### src/rtl/instr_mem_loader_if.sv
// Instruction-load bus: source-side fields/handshake plus the imem write port and session status.
interface instr_mem_loader_if #(
  parameter int ADDR_W = 8,
  parameter int DEPTH  = 64
);
  localparam int CNT_W = $clog2(DEPTH) + 1;

  logic              start;
  logic              finish;
  logic              in_valid;
  logic              in_ready;
  logic [2:0]        in_op;
  logic [4:0]        in_rd;
  logic [4:0]        in_rn;
  logic [4:0]        in_rm;
  logic [18:0]       in_imm;
  logic              imem_we;
  logic [ADDR_W-1:0] imem_addr;
  logic [31:0]       imem_wdata;
  logic [CNT_W-1:0]  count;
  logic              full;
  logic              done;
  logic              err;

  modport master (
    output start, finish, in_valid, in_op, in_rd, in_rn, in_rm, in_imm,
    input  in_ready, imem_we, imem_addr, imem_wdata, count, full, done, err
  );

  modport slave (
    input  start, finish, in_valid, in_op, in_rd, in_rn, in_rm, in_imm,
    output in_ready, imem_we, imem_addr, imem_wdata, count, full, done, err
  );
endinterface

### src/rtl/instr_mem_loader.sv
// LEGv8 instruction encoder/loader: packs mnemonic + fields into R/D/CB machine words and
// writes them to consecutive imem word addresses, one instruction every two cycles.
module instr_mem_loader #(
  parameter int ADDR_W = 8,
  parameter int DEPTH  = 64
) (
  input  logic               clk,
  input  logic               rst,
  instr_mem_loader_if.slave  bus
);
  localparam int CNT_W = $clog2(DEPTH) + 1;

  typedef enum logic [1:0] {IDLE, LOAD, WRITE, DONE} state_t;

  state_t            state_reg, state_next;
  logic [CNT_W-1:0]  count_reg;
  logic [ADDR_W-1:0] addr_reg;
  logic [31:0]       wdata_reg;
  logic              err_reg;
  logic              fin_pend_reg;
  logic              full_w;
  logic              accept;
  logic              legal;

  function automatic logic [31:0] encode(input logic [2:0] op, input logic [4:0] rd,
                                         input logic [4:0] rn, input logic [4:0] rm,
                                         input logic [18:0] imm);
    logic [31:0] w;
    case (op)
      3'd0:    w = {11'b11111000010, imm[8:0], 2'b00, rn, rd};
      3'd1:    w = {11'b11111000000, imm[8:0], 2'b00, rn, rd};
      3'd2:    w = {11'b10001011000, rm, 6'b000000, rn, rd};
      3'd3:    w = {11'b11001011000, rm, 6'b000000, rn, rd};
      3'd4:    w = {11'b10001010000, rm, 6'b000000, rn, rd};
      3'd5:    w = {11'b10101010000, rm, 6'b000000, rn, rd};
      3'd6:    w = {8'b10110100, imm, rd};
      default: w = 32'd0;
    endcase
    return w;
  endfunction

  assign full_w = (count_reg == CNT_W'(DEPTH));
  assign accept = (state_reg == LOAD) && !full_w && bus.in_valid;
  assign legal  = (bus.in_op != 3'd7);

  always_ff @(posedge clk) begin
    if (rst) state_reg <= IDLE;
    else     state_reg <= state_next;
  end

  always_comb begin
    state_next = state_reg;
    case (state_reg)
      IDLE:  if (bus.start) state_next = LOAD;
      LOAD: begin
        if (accept && legal)  state_next = WRITE;
        else if (bus.finish)  state_next = DONE;
      end
      WRITE: state_next = fin_pend_reg ? DONE : LOAD;
      DONE:  if (bus.start) state_next = LOAD;
      default: state_next = IDLE;
    endcase
  end

  // Address/data are latched at accept so they stay stable through the strobe and hold afterwards.
  always_ff @(posedge clk) begin
    if (rst) begin
      count_reg    <= '0;
      addr_reg     <= '0;
      wdata_reg    <= '0;
      err_reg      <= 1'b0;
      fin_pend_reg <= 1'b0;
    end else begin
      case (state_reg)
        IDLE, DONE: begin
          if (bus.start) begin
            count_reg    <= '0;
            err_reg      <= 1'b0;
            fin_pend_reg <= 1'b0;
          end
        end
        LOAD: begin
          if (accept && legal) begin
            addr_reg     <= ADDR_W'({count_reg, 2'b00});
            wdata_reg    <= encode(bus.in_op, bus.in_rd, bus.in_rn, bus.in_rm, bus.in_imm);
            fin_pend_reg <= bus.finish;
          end else if (accept) begin
            err_reg <= 1'b1;
          end
        end
        WRITE: begin
          count_reg    <= count_reg + 1'b1;
          fin_pend_reg <= 1'b0;
        end
        default: ;
      endcase
    end
  end

  // Strobe is masked by reset so a write interrupted by reset never reaches memory.
  always_comb begin
    bus.in_ready = (state_reg == LOAD) && !full_w;
    bus.imem_we  = (state_reg == WRITE) && !rst;
    bus.done     = (state_reg == DONE);
  end

  assign bus.imem_addr  = addr_reg;
  assign bus.imem_wdata = wdata_reg;
  assign bus.count      = count_reg;
  assign bus.full       = full_w;
  assign bus.err        = err_reg;
endmodule

### src/flat_wrapper.sv
// flat-port wrapper written by rule: the top's interface ports become plain ports
module instr_mem_loader_flat 
#(
  parameter int ADDR_W = 8,
  parameter int DEPTH  = 64
)
  (clk, rst, bus_start, bus_finish, bus_in_valid, bus_in_op, bus_in_rd, bus_in_rn, bus_in_rm, bus_in_imm, bus_in_ready, bus_imem_we, bus_imem_addr, bus_imem_wdata, bus_count, bus_full, bus_done, bus_err);
  instr_mem_loader_if #(.ADDR_W(ADDR_W), .DEPTH(DEPTH)) bus_i ();
  input  logic clk;
  input  logic rst;
  input wire logic [$bits(bus_i.start)-1:0] bus_start;
  input wire logic [$bits(bus_i.finish)-1:0] bus_finish;
  input wire logic [$bits(bus_i.in_valid)-1:0] bus_in_valid;
  input wire logic [$bits(bus_i.in_op)-1:0] bus_in_op;
  input wire logic [$bits(bus_i.in_rd)-1:0] bus_in_rd;
  input wire logic [$bits(bus_i.in_rn)-1:0] bus_in_rn;
  input wire logic [$bits(bus_i.in_rm)-1:0] bus_in_rm;
  input wire logic [$bits(bus_i.in_imm)-1:0] bus_in_imm;
  output wire logic [$bits(bus_i.in_ready)-1:0] bus_in_ready;
  output wire logic [$bits(bus_i.imem_we)-1:0] bus_imem_we;
  output wire logic [$bits(bus_i.imem_addr)-1:0] bus_imem_addr;
  output wire logic [$bits(bus_i.imem_wdata)-1:0] bus_imem_wdata;
  output wire logic [$bits(bus_i.count)-1:0] bus_count;
  output wire logic [$bits(bus_i.full)-1:0] bus_full;
  output wire logic [$bits(bus_i.done)-1:0] bus_done;
  output wire logic [$bits(bus_i.err)-1:0] bus_err;
  assign bus_i.start = bus_start;
  assign bus_i.finish = bus_finish;
  assign bus_i.in_valid = bus_in_valid;
  assign bus_i.in_op = bus_in_op;
  assign bus_i.in_rd = bus_in_rd;
  assign bus_i.in_rn = bus_in_rn;
  assign bus_i.in_rm = bus_in_rm;
  assign bus_i.in_imm = bus_in_imm;
  assign bus_in_ready = bus_i.in_ready;
  assign bus_imem_we = bus_i.imem_we;
  assign bus_imem_addr = bus_i.imem_addr;
  assign bus_imem_wdata = bus_i.imem_wdata;
  assign bus_count = bus_i.count;
  assign bus_full = bus_i.full;
  assign bus_done = bus_i.done;
  assign bus_err = bus_i.err;
  instr_mem_loader #(.ADDR_W(ADDR_W), .DEPTH(DEPTH)) u_core (.clk(clk), .rst(rst), .bus(bus_i));
endmodule
### config.mk
export PLATFORM = asap7
export DESIGN_NAME = instr_mem_loader_flat
export DESIGN_NICKNAME = d
export VERILOG_FILES = /design/src/rtl/instr_mem_loader_if.sv /design/src/rtl/instr_mem_loader.sv /design/src/flat_wrapper.sv
export SDC_FILE = /design/constraint.sdc
export NUM_CORES = 1
export LEC_CHECK = 0
export BUFFER_PORTS_ARGS = -buffer_cell BUFx2_ASAP7_75t_R
export CORE_MARGIN = 1.2
export CORE_UTILIZATION = 43
export CORNER = BC
export DETAILED_ROUTE_END_ITERATION = 8
export GPL_TIMING_DRIVEN = 0
export PLACE_DENSITY = 0.7
export SYNTH_ARGS = -nofsm -noshare
export SYNTH_HDL_FRONTEND = slang
export SYNTH_SLANG_ARGS = --single-unit
### constraint.sdc
# times in ps, capacitances in fF
create_clock -name clk -period 289 [get_ports clk]
set_input_delay 57.8 -clock clk [delete_from_list [all_inputs] [get_ports clk]]
set_output_delay 57.8 -clock clk [all_outputs]
set_load 1 [all_outputs]
### asap7_excerpts/config.mk
# Excerpt of asap7/config.mk
# The design's config.mk overrides what is set with ?=.
export DONT_USE_CELLS          = *x1p*_ASAP7* *xp*_ASAP7*
export DONT_USE_CELLS          += SDF* ICG*
export IO_PLACER_H             ?= M4
export IO_PLACER_V             ?= M5
export PLACE_DENSITY ?= 0.60
export MIN_ROUTING_LAYER       ?= M2
export MIN_CLK_ROUTING_LAYER   ?= M4
export MAX_ROUTING_LAYER       ?= M7
### asap7_excerpts/tech.lef
# Excerpt of asap7/lef/asap7_tech_1x_201209.lef
LAYER M1
  TYPE ROUTING ;
  DIRECTION VERTICAL ;
  PITCH 0.036 ;
  WIDTH 0.018 ;
END M1
LAYER M2
  TYPE ROUTING ;
  DIRECTION HORIZONTAL ;
  WIDTH 0.018 ;
  PITCH 0.045 0.036 ;
END M2
LAYER M3
  TYPE ROUTING ;
  DIRECTION VERTICAL ;
  PITCH 0.036 ;
  WIDTH 0.018 ;
END M3
LAYER M4
  TYPE ROUTING ;
  DIRECTION HORIZONTAL ;
  PITCH 0.048 ;
  WIDTH 0.024 ;
END M4
LAYER M5
  TYPE ROUTING ;
  DIRECTION VERTICAL ;
  PITCH 0.048 ;
  WIDTH 0.024 ;
END M5
LAYER M6
  TYPE ROUTING ;
  DIRECTION HORIZONTAL ;
  PITCH 0.064 ;
  WIDTH 0.032 ;
END M6
LAYER M7
  TYPE ROUTING ;
  DIRECTION VERTICAL ;
  PITCH 0.064 ;
  WIDTH 0.032 ;
  TYPE ROUTING ;
  DIRECTION VERTICAL ;
END M7
# Excerpt of asap7/lef/asap7sc7p5t_28_R_1x_220121a.lef
SITE asap7sc7p5t
  CLASS CORE ;
  SIZE 0.054 BY 0.270 ;
END asap7sc7p5t
### asap7_excerpts/setRC.tcl
# Excerpt of asap7/setRC.tcl
# Resistance in kohm and capacitance in fF, per um of wire. Final timing uses extracted values instead.
set_layer_rc -layer M2 -resistance 4.62311E-02 -capacitance 1.84542E-01
set_layer_rc -layer M3 -resistance 3.63251E-02 -capacitance 1.53955E-01
set_layer_rc -layer M4 -resistance 2.03083E-02 -capacitance 1.89434E-01
set_layer_rc -layer M5 -resistance 1.93005E-02 -capacitance 1.71593E-01
set_layer_rc -layer M6 -resistance 1.18619E-02 -capacitance 1.76146E-01
set_layer_rc -layer M7 -resistance 1.25311E-02 -capacitance 1.47030E-01
set_wire_rc -signal -resistance 3.23151E-02 -capacitance 1.73323E-01
set_wire_rc -clock -resistance 5.13971E-02 -capacitance 1.44549E-01
### asap7_excerpts/cells.lib
/* Excerpt of the cell library that the flow read, with its values unchanged. It holds, for a
   selection of cell families, the type with the most total area after synthesis of run 1. It also
   covers part of the worst setup path after synthesis of run 1. Delay tables are given for some
   arcs of that path. Further tables are examples, with their first few index points only. Units and
   nominal conditions, the same in each file, are given once. Everything else is left out. */
/* asap7/lib/NLDM/asap7sc7p5t_AO_RVT_FF_nldm_211120.lib.gz */
library (asap7sc7p5t_AO_RVT_FF_nldm_211120) {
  delay_model : table_lookup;
  capacitive_load_unit (1,ff);
  leakage_power_unit : "1pW";
  time_unit : "1ps";
  voltage_unit : "1V";
  nom_temperature : 0;
  nom_voltage : 0.77;
  operating_conditions (PVT_0P77V_0C) {
    process : 1;
    temperature : 0;
    voltage : 0.77;
  }
  cell (AO21x1_ASAP7_75t_R) {
    area : 0.08748;
    leakage_power () {
      value : 82.0151;
    }
    pin (Y) {
      direction : output;
      function : "(A1 * A2) + (B)";
    }
    pin (A1) {
      direction : input;
      capacitance : 0.620008;
    }
    pin (A2) {
      direction : input;
      capacitance : 0.634173;
    }
    pin (B) {
      direction : input;
      capacitance : 0.634463;
    }
  }
}
/* asap7/lib/NLDM/asap7sc7p5t_INVBUF_RVT_FF_nldm_220122.lib.gz */
library (asap7sc7p5t_INVBUF_RVT_FF_nldm_211120) {
  lu_table_template (delay_template_7x7_x1) {
    variable_1 : input_net_transition;
    variable_2 : total_output_net_capacitance;
  }
  cell (BUFx6f_ASAP7_75t_R) {
    area : 0.1458;
    pin (Y) {
      direction : output;
      function : "A";
      timing () {
        related_pin : "A";
        timing_sense : positive_unate;
        timing_type : combinational;
        cell_fall (delay_template_7x7_x1) {
          index_1 ("5, 10, 20, 40, 80, 160, 320");
          index_2 ("2.88, 5.76, 11.52, 23.04, 46.08, 92.16, 184.32");
          values ( \
            "11.6621, 13.293, 16.0337, 20.8956, 30.1405, 48.369, 84.7359", \
            "13.3651, 14.9841, 17.745, 22.5971, 31.841, 50.0699, 86.4332", \
            "16.4406, 18.0847, 20.795, 25.6444, 34.9128, 53.1437, 89.5148", \
            "20.8547, 22.59, 25.426, 30.38, 39.6808, 57.9089, 94.2168", \
            "27.0463, 28.9333, 31.9833, 37.1106, 46.4456, 64.7215, 101.006", \
            "35.7222, 37.8226, 41.1084, 46.4533, 55.8543, 74.0139, 110.301", \
            "48.2373, 50.5824, 54.2681, 60.1279, 69.7688, 87.9994, 124.265" \
          );
        }
      }
    }
    pin (A) {
      direction : input;
      capacitance : 1.33316;
    }
  }
  cell (INVx1_ASAP7_75t_R) {
    area : 0.04374;
    leakage_power () {
      value : 32.6162;
    }
    pin (Y) {
      direction : output;
      function : "!A";
    }
    pin (A) {
      direction : input;
      capacitance : 0.683716;
    }
  }
}
/* asap7/lib/NLDM/asap7sc7p5t_OA_RVT_FF_nldm_211120.lib.gz */
library (asap7sc7p5t_OA_RVT_FF_nldm_211120) {
  cell (OA211x2_ASAP7_75t_R) {
    area : 0.11664;
    leakage_power () {
      value : 109.87;
    }
    pin (Y) {
      direction : output;
      function : "(A1 * B * C) + (A2 * B * C)";
    }
    pin (A1) {
      direction : input;
      capacitance : 0.541166;
    }
    pin (A2) {
      direction : input;
      capacitance : 0.570419;
    }
    pin (B) {
      direction : input;
      capacitance : 0.437017;
    }
    pin (C) {
      direction : input;
      capacitance : 0.447261;
    }
  }
}
/* asap7/lib/NLDM/asap7sc7p5t_SIMPLE_RVT_FF_nldm_211120.lib.gz */
library (asap7sc7p5t_SIMPLE_RVT_FF_nldm_250407) {
  lu_table_template (delay_template_7x7) {
    variable_1 : input_net_transition;
    variable_2 : total_output_net_capacitance;
  }
  cell (AND3x1_ASAP7_75t_R) {
    area : 0.08748;
    pin (Y) {
      direction : output;
      function : "(A * B * C)";
      timing () {
        related_pin : "C";
        timing_sense : positive_unate;
        timing_type : combinational;
        cell_fall (delay_template_7x7) {
          index_1 ("5, 10, 20, 40, 80, 160, 320");
          index_2 ("0.72, 1.44, 2.88, 5.76, 11.52, 23.04, 46.08");
          values ( \
            "11.4215, 13.3751, 16.9057, 23.6723, 37.0274, 63.6743, 116.904", \
            "13.1027, 15.0537, 18.5917, 25.3606, 38.7264, 65.3638, 118.613", \
            "15.9746, 17.9579, 21.5274, 28.2997, 41.6746, 68.3109, 121.508", \
            "20.0091, 22.0642, 25.6933, 32.5355, 45.9396, 72.5796, 125.792", \
            "25.5281, 27.711, 31.4229, 38.2771, 51.6962, 78.3985, 131.616", \
            "33.1798, 35.5966, 39.5165, 46.4319, 59.8208, 86.5019, 139.816", \
            "44.1841, 46.9954, 51.2825, 58.402, 71.8316, 98.5371, 151.861" \
          );
        }
      }
    }
    pin (A) {
      direction : input;
      capacitance : 0.653322;
    }
    pin (B) {
      direction : input;
      capacitance : 0.612447;
    }
    pin (C) {
      direction : input;
      capacitance : 0.645417;
    }
  }
}
/* asap7/lib/NLDM/asap7sc7p5t_SEQ_RVT_FF_nldm_220123.lib */
library (asap7sc7p5t_SEQ_RVT_FF_nldm_220123) {
  power_lut_template (passive_power_template_7x1) {
    variable_1 : input_transition_time;
  }
  cell (DFFHQNx1_ASAP7_75t_R) {
    area : 0.2916;
    leakage_power () {
      value : 150.698;
    }
    pin (QN) {
      direction : output;
      function : "IQN";
    }
    pin (CLK) {
      direction : input;
      capacitance : 0.52201;
      internal_power () {
        when : "(!D * !QN)";
        fall_power (passive_power_template_7x1) {
          index_1 ("5, 10");
          values ( \
            "0.729938, 0.724046" \
          );
        }
      }
    }
    pin (D) {
      direction : input;
      capacitance : 0.62135;
    }
    ff (IQN,IQNN) {
      clocked_on : "CLK";
      next_state : "!D";
    }
  }
}
# The excerpt's cells in the synthesized netlist of run 1
# synth_cell_usage
lib_cell	count	total_area_um2
DFFHQNx1	49	14.288
AO21x1	31	2.712
INVx1	58	2.537
OA211x2	21	2.449
AND3x1	16	1.400
BUFx6f	2	0.292
types not in the excerpt (27)	135	14.201
all cells	312	37.879

# Slew, load and delay along the worst setup path after synthesis of run 1
# OpenSTA, ideal clock, no wires.
# synth_launch
path_kind	reg2out
launch_clock_arrival_ps	0.0
# synth_arcs
lib_cell	arc	edges	in_slew_ps	load_cap_fF	arc_delay_ps
DFFHQNx1	CLK->QN	rise->rise	0.0	5.13	48.1
NAND3x1	C->Y	rise->fall	38.4	0.56	9.2
OR5x2	E->Y	fall->fall	11.7	3.20	44.1
BUFx6f	A->Y	fall->fall	18.8	6.98	18.3
BUFx2	A->Y	fall->fall	9.6	6.14	21.4
AND3x1	C->Y	fall->fall	18.2	1.00	16.2
# synth_capture
arrival_time_ps	157.3
required_ps	231.2
path_slack_ps	73.9

==> run summary, run 1 <==
Cells and area
* **multi-input logic area** 18.7 um2
* **fillcell total** 486
* **synth-to-layout area growth** 25.2%
* **Total Nets Final** 456
* **# diodes** 0
* **layout cell share with drive strength beyond 1** 0.449
* **number of flip-flops under the largest register name** 32
* **sequential cell area** 14.3 um2

Synth
* **register bit total from synthesis** 49
* **proportion of synthesized flip-flops having asynchronous set or reset** 0
* **Avg Inst Size Synth** 0.121 um2
* **number of warnings issued by yosys** 1
* **top post-synthesis cells by count** INVx1, DFFHQNx1, AO21x1
* **leading cell types by total area after synthesis** DFFHQNx1, AO21x1, INVx1, OA211x2, AOI21x1
* **Post-Synthesis Cell Area** 37.9 um2
* **cell type with the largest total area after synthesis** DFFHQNx1
* **most used flip-flop cell after synthesis** DFFHQNx1
* **most instantiated library cell after synthesis** INVx1
* **share of synthesized area occupied by flip-flops and latches** 0.377
* **synthesized instance count** 312
* **library cells used by synthesis** 33
* **share of the synthesized area in the top cell type** 0.377

Die
* **Top-Level Pins** 94
* **initial core utilization** 0.442
* **row count** 34
* **Total Die Area** 139 um2
* **horizontal extent of the die** 11.8 um
* **placeable core region** 85.8 um2
* **Die Ht** 11.8 um

Timing
* **transition time at the pin with the least slew margin** 49.1 ps
* **number of slew-limit violations in the final report** 0
* **Fin Clk Skew** 3.88 ps
* **setup violators final** 0
* **RSZ-0062 raised after global routing** false
* **period utilisation layout** 0.913
* **worst max-slew margin expressed relative to the limit** 0.847
* **number of failing hold endpoints at the final stage** 0
* **sum of negative setup slack** 0 ps
* **FMAX** 3.79 GHz
* **Final Critical Period** 264 ps

Routing
* **average detailed-routed wire length per instance** 1.89 um
* **Detail Route Antenna Nets** 0
* **detailed-route via count** 3214
* **via/cell ratio** 6.67
* **DR WL M3** 412 um
* **Routed M4 length** 111 um
* **WL M2** 329 um
* **number of DRC markers in iteration 0** 81
* **routed wire length** 911 um
* **DR DRC count** 0
* **router iterations before antenna repair** 4

Worst hold path
* **worst hold path class** input port to flop

Critical path
* **Setup CP Type** flop to output pin
* **cells along the critical path** NAND3x1 > OR5x2 > INVx2 > BUFx2 > BUFx2
* **Critical Path Sink Type** output pin
* **startpoint type of the worst setup path** flop
* **crit path max fanout** 10
* **peak per-stage delay on the critical path** 53 ps
* **family with the most delay on the worst path** buffers and inverters
* **highest-delay cell along the critical path** DFFHQNx2
* **most numerous cell on the critical path** BUFx2
* **CP Data Required Time** 231 ps
* **crit path buf inv count** 3
* **data arrival time of the worst path** 206 ps

Global route
* **total grt overflow** 0
* **maximum number of pins on one net before global-route repair** 14
* **global router's overall resource usage** 0.0783
* **vias in the first global route** 3003
* **first-pass GRT wire length** 1400 um

Clock network
* **root buffer selected by CTS** BUFx2
* **TritonCTS clock tree** built
* **number of H-tree levels** 2
* **latest clock arrival within the worst-skew pair** 41 ps
* **clock-pin transition on the worst setup and hold timing paths** 30 ps
* **Longest Clk Path Bufs** 2
* **clock sink total** 49
* **clock buffers created by TritonCTS** 5

Power
* **leakage power total** 30.2 nW
* **IR Drop Worst-Case VDD** 3.32 mV
* **power per cell area** 10800 nW/um2
* **overall power of the completed layout** 513 uW

Placed design
* **number of port buffers** 90
* **routability congestion estimate** 0.562
* **DP HPWL** 704 um

Run status
* **run status** finished clean

Run
* **number of max-capacitance violations reported** 0

through the flow:
step / utilization / hold WS, ps / worst slack (ps) / cells / instance area (um2)
global placement: 0.542 / 45.2 / 50.1 / 471 / 46.5
detailed placement: 0.542 / 45.7 / 50.5 / 471 / 46.5
finish: 0.553 / 30.0 / 25.1 / 482 / 47.4
global route: 0.553 / 26.8 / 17.0 / 482 / 47.4
floorplan: - / 44.2 / 73.9 / 313 / 37.9
CTS: 0.548 / 29.2 / 0.503 / 478 / 47.0
cell usage in the layout (no fill, tap or decap), types with 2 or more instances in the layout:
cell,n
BUFx2,111
INVx1,58
DFFHQNx1,46
AO21x1,31
OA211x2,21
OR3x1,17
AND3x1,16
AOI21x1,14
BUFx3,11
AND2x2,11
OA21x2,10
AND4x1,8
OR4x1,7
INVx2,5
NAND2x1,5
AO221x1,5
AO222x2,4
OAI21x1,4
NOR2x1,3
OR5x1,3
OAI22x1,3
AOI211x1,3
DFFHQNx2,3
NAND3x1,2
BUFx6f,2
TIELOx1,2
path summary, 6_finish.rpt:
kind	from	depth (start not counted)	slack, ps	endpoint
worst max-delay path	u_core.bus.count[4]	5	25	bus_full
worst min register to register	u_core.bus.imem_wdata[31]	2	47	u_core.bus.imem_wdata[31]
worst min-delay path	bus_in_imm[2]	2	30	u_core.bus.imem_wdata[7]
worst max register to register	u_core.bus.count[4]	6	92	u_core.bus.imem_wdata[20]
cells by family after synthesis:
family | Yosys count | share of synthesized area
AO/OA/AOI/OAI | 98 | 0.295
buffers and inverters | 87 | 0.127
AND/OR/NAND/NOR | 76 | 0.196
flip-flops | 49 | 0.377
XOR/XNOR | 1 | 0.00423
other | 1 | 0.00115
timing repair:
| action | CTS | global route |
|---|---|---|
| gates resized for setup | 0 | 3 |
| setup endpoints to repair | 0 | 1 |
| hold buffers | 0 | 0 |
| setup buffers | 0 | 5 |
final cells by class:
| class | instances | share of cell area |
|---|---|---|
| flip-flops and latches | 49 | 0.302 |
| repair buffers | 95 | 0.148 |
| plain buffers | 23 | 0.0403 |
| tie cells | 2 | 0.00184 |
| multi-input cells | 175 | 0.395 |
| well taps | 68 | 0.0418 |
| inverters | 63 | 0.0596 |
| clock buffers | 7 | 0.0117 |
report_power, final:
| part | switching, mW | internal [mW] | leakage [nW] |
|---|---|---|---|
| Clock | 0.0803 | 0.0363 | 0.348 |
| Combinational | 0.0595 | 0.0611 | 21.7 |
| Sequential | 0.00425 | 0.272 | 8.17 |
| Total | 0.144 | 0.369 | 30.2 |
layer usage:
metal	vias to the layer above	GRT usage	share of wire
M1	1280	-	-
M2	1653	0.169	0.36
M3	221	0.151	0.45
M4	60	0.0318	0.12
M5	0	0.0320	0.064
M6	0	0	0
M7	-	0	0
No activity file was read; power rests on OpenSTA's default activity.
==> inputs of run 2 (changes only) <==
--- a/config.mk
+++ b/config.mk
@@ -5,6 +5,7 @@
 export SDC_FILE = /design/constraint.sdc
 export NUM_CORES = 1
 export LEC_CHECK = 0
+export ABC_AREA = 1
 export BUFFER_PORTS_ARGS = -buffer_cell BUFx2_ASAP7_75t_R
 export CORE_MARGIN = 1.2
 export CORE_UTILIZATION = 43
==> constraint.sdc (replaced) <==
# times in ps, capacitances in fF
create_clock -name clk -period 300 [get_ports clk]
set_input_delay 60 -clock clk [delete_from_list [all_inputs] [get_ports clk]]
set_output_delay 60 -clock clk [all_outputs]
set_load 1 [all_outputs]
==> run 2 against run 1 <==
Compared with the run above:
- clock skew up 0.86 ps
- first-iteration DRC count up 1.2%
- critical path depth up 1
- utilization up 0.76 points
- largest cell class unchanged
- highest routed layer unchanged
==> run summary, run 2 <==
Die
* **initial core utilization** 0.444
* **Top-Level Pins** 94
* **row count** 33
* **Total Die Area** 133 um2
* **Die Ht** 11.5 um
* **placeable core region** 80.8 um2
* **horizontal extent of the die** 11.5 um

Placed design
* **routability congestion estimate** 0.518
* **number of port buffers** 91
* **DP HPWL** 644 um
* **placed inst area** 44.5 um2

Synth
* **library cells used by synthesis** 26
* **register bit total from synthesis** 49
* **top post-synthesis cells by count** INVx1, DFFHQNx1, NOR2x1
* **proportion of synthesized flip-flops having asynchronous set or reset** 0
* **most instantiated library cell after synthesis** INVx1
* **most used flip-flop cell after synthesis** DFFHQNx1
* **share of synthesized area occupied by flip-flops and latches** 0.398
* **leading cell types by total area after synthesis** DFFHQNx1, INVx1, AOI21x1, NOR2x1, NAND2x1
* **cell type with the largest total area after synthesis** DFFHQNx1
* **share of the synthesized area in the top cell type** 0.398
* **synthesized instance count** 297
* **Post-Synthesis Cell Area** 35.9 um2
* **number of warnings issued by yosys** 1
* **Avg Inst Size Synth** 0.121 um2

Timing
* **Fin Clk Skew** 4.74 ps
* **number of failing hold endpoints at the final stage** 0
* **number of slew-limit violations in the final report** 0
* **RSZ-0062 raised after global routing** false
* **FMAX** 4.11 GHz
* **worst slack on hold paths** 29.6 ps
* **sum of negative setup slack** 0 ps
* **transition time at the pin with the least slew margin** 54.2 ps
* **worst max-slew margin expressed relative to the limit** 0.831
* **Final Critical Period** 244 ps
* **period utilisation layout** 0.812
* **setup violators final** 0

Run status
* **run status** finished clean

Global route
* **global router's overall resource usage** 0.0729
* **first-pass GRT wire length** 1290 um
* **vias in the first global route** 2798
* **total grt overflow** 0
* **maximum number of pins on one net before global-route repair** 16

Critical path
* **peak per-stage delay on the critical path** 33 ps
* **crit path max fanout** 10
* **CP Data Required Time** 240 ps
* **family with the most delay on the worst path** buffers and inverters
* **data arrival time of the worst path** 184 ps
* **highest-delay cell along the critical path** BUFx2
* **crit path buf inv count** 5
* **setup slack of the most critical reg-to-reg path** 86 ps
* **cells along the critical path** BUFx2 > INVx1 > BUFx2 > BUFx2 > AND3x1 > BUFx2
* **startpoint type of the worst setup path** input port
* **Critical Path Sink Type** output pin
* **most numerous cell on the critical path** BUFx2
* **Setup CP Type** input port to output pin

Cells and area
* **number of flip-flops under the largest register name** 32
* **Total Nets Final** 438
* **most common cell after layout, fill and taps aside** BUFx2
* **fillcell total** 497
* **synth-to-layout area growth** 26.1%
* **multi-input logic area** 17.5 um2
* **# diodes** 0
* **sequential cell area** 14.3 um2
* **leading cell types in the layout, fill and taps excluded** BUFx2, INVx1, DFFHQNx1
* **layout cell share with drive strength beyond 1** 0.390
* **cell area after layout** 45.3 um2

Clock network
* **number of H-tree levels** 2
* **clock sink total** 49
* **latest clock arrival within the worst-skew pair** 42 ps
* **root buffer selected by CTS** BUFx2
* **clock buffers created by TritonCTS** 5
* **Setup Fix Bufs, Post-CTS** 0
* **number of hold buffers added after CTS** 0
* **number of cells upsized or downsized after cts** 0
* **clock-pin transition on the worst setup and hold timing paths** 34 ps
* **TritonCTS clock tree** built
* **Longest Clk Path Bufs** 2

Routing
* **average detailed-routed wire length per instance** 1.68 um
* **DR DRC count** 0
* **WL M2** 327 um
* **router iterations before antenna repair** 2
* **number of DRC markers in iteration 0** 82
* **detailed-route via count** 2811
* **Routed M4 length** 96 um
* **uppermost signal routing layer after detailed routing** M5
* **routed wire length** 777 um
* **DR WL M3** 322 um
* **Detail Route Antenna Nets** 0
* **via/cell ratio** 6.07

Power
* **IR Drop Worst-Case VDD** 2.56 mV
* **power per cell area** 11400 nW/um2
* **leakage power total** 26.3 nW

Worst hold path
* **worst hold path class** input port to flop

Run
* **number of max-capacitance violations reported** 0

-- run 2: changes by cell type in the layout (fill, tap and decap cells not counted), sizes merged, moves of 9 or more --
cell   delta
BUF      -14
NAND2    +19
AND3      -9
OR3      -17
OA211    -17
AO21     -13
NOR2     +23
-- run 2: report_power, final --
group | switching (mW) | leakage (nW) | internal [mW]
Clock | 0.0835 | 0.587 | 0.0532
Combinational | 0.0581 | 17.7 | 0.0500
Sequential | 0.00971 | 8.04 | 0.263
-- run 2: layout make-up --
cell class	instances	share of cell area
inverters	65	0.0650
well taps	66	0.0425
plain buffers	13	0.0251
clock inverters	1	0.00257
multi-input cells	169	0.386
flip-flops and latches	49	0.315
repair buffers	91	0.146
clock buffers	7	0.0148
tie cells	2	0.00193
-- run 2: logic make-up (layout without fill, tap and decap cells) --
kind of cell           count (synthesis)  in the layout  synth area share
other                                  1              2           0.00122
DFF                                   49             49             0.398
and+or+nand+nor                       78             78             0.197
AOI/OAI and AO/OA                     91             91             0.291
buffers and inverters                 78            177             0.114
-- run 2: final timing paths --
check,start,endpoint,depth (start not counted)
hold / removal,bus_in_imm[16],u_core.bus.imem_wdata[21],3
setup / recovery,rst,bus_imem_we,6
setup reg to reg,u_core.state_reg[1],u_core.bus.imem_wdata[23],9
hold reg to reg,u_core.bus.imem_wdata[23],u_core.bus.imem_wdata[23],1
-- run 2: worst reg2reg max path, stage by stage, from the launching register on --
cell and delay, ps:
DFFHQNx1 55, INVx3 17, NOR2x2 12, INVx2 13, AOI21x1 14, NAND2x2 16
NOR2x2 18, NOR2x1 23, INVx2 22, OAI22x1 13
-- run 2: per-layer routing --
layer	global-route usage	vias to the layer above
M1	-	1151
M2	0.167	1449
M3	0.128	171
M4	0.0437	40
M5	0.0196	0
M6	0	0
M7	0	-
-- run 2: through the flow --
stage / instances / util / worst slack, ps / power (mW)
CTS: 463 / 0.561 / 55.6 / 0.520
floorplan: 298 / - / 97.7 / 0.355
detailed placement: 455 / 0.551 / 55.7 / 0.391
global route: 463 / 0.561 / 50.0 / 0.533
finish: 463 / 0.561 / 56.4 / 0.517
global placement: 455 / 0.551 / 55.8 / 0.390
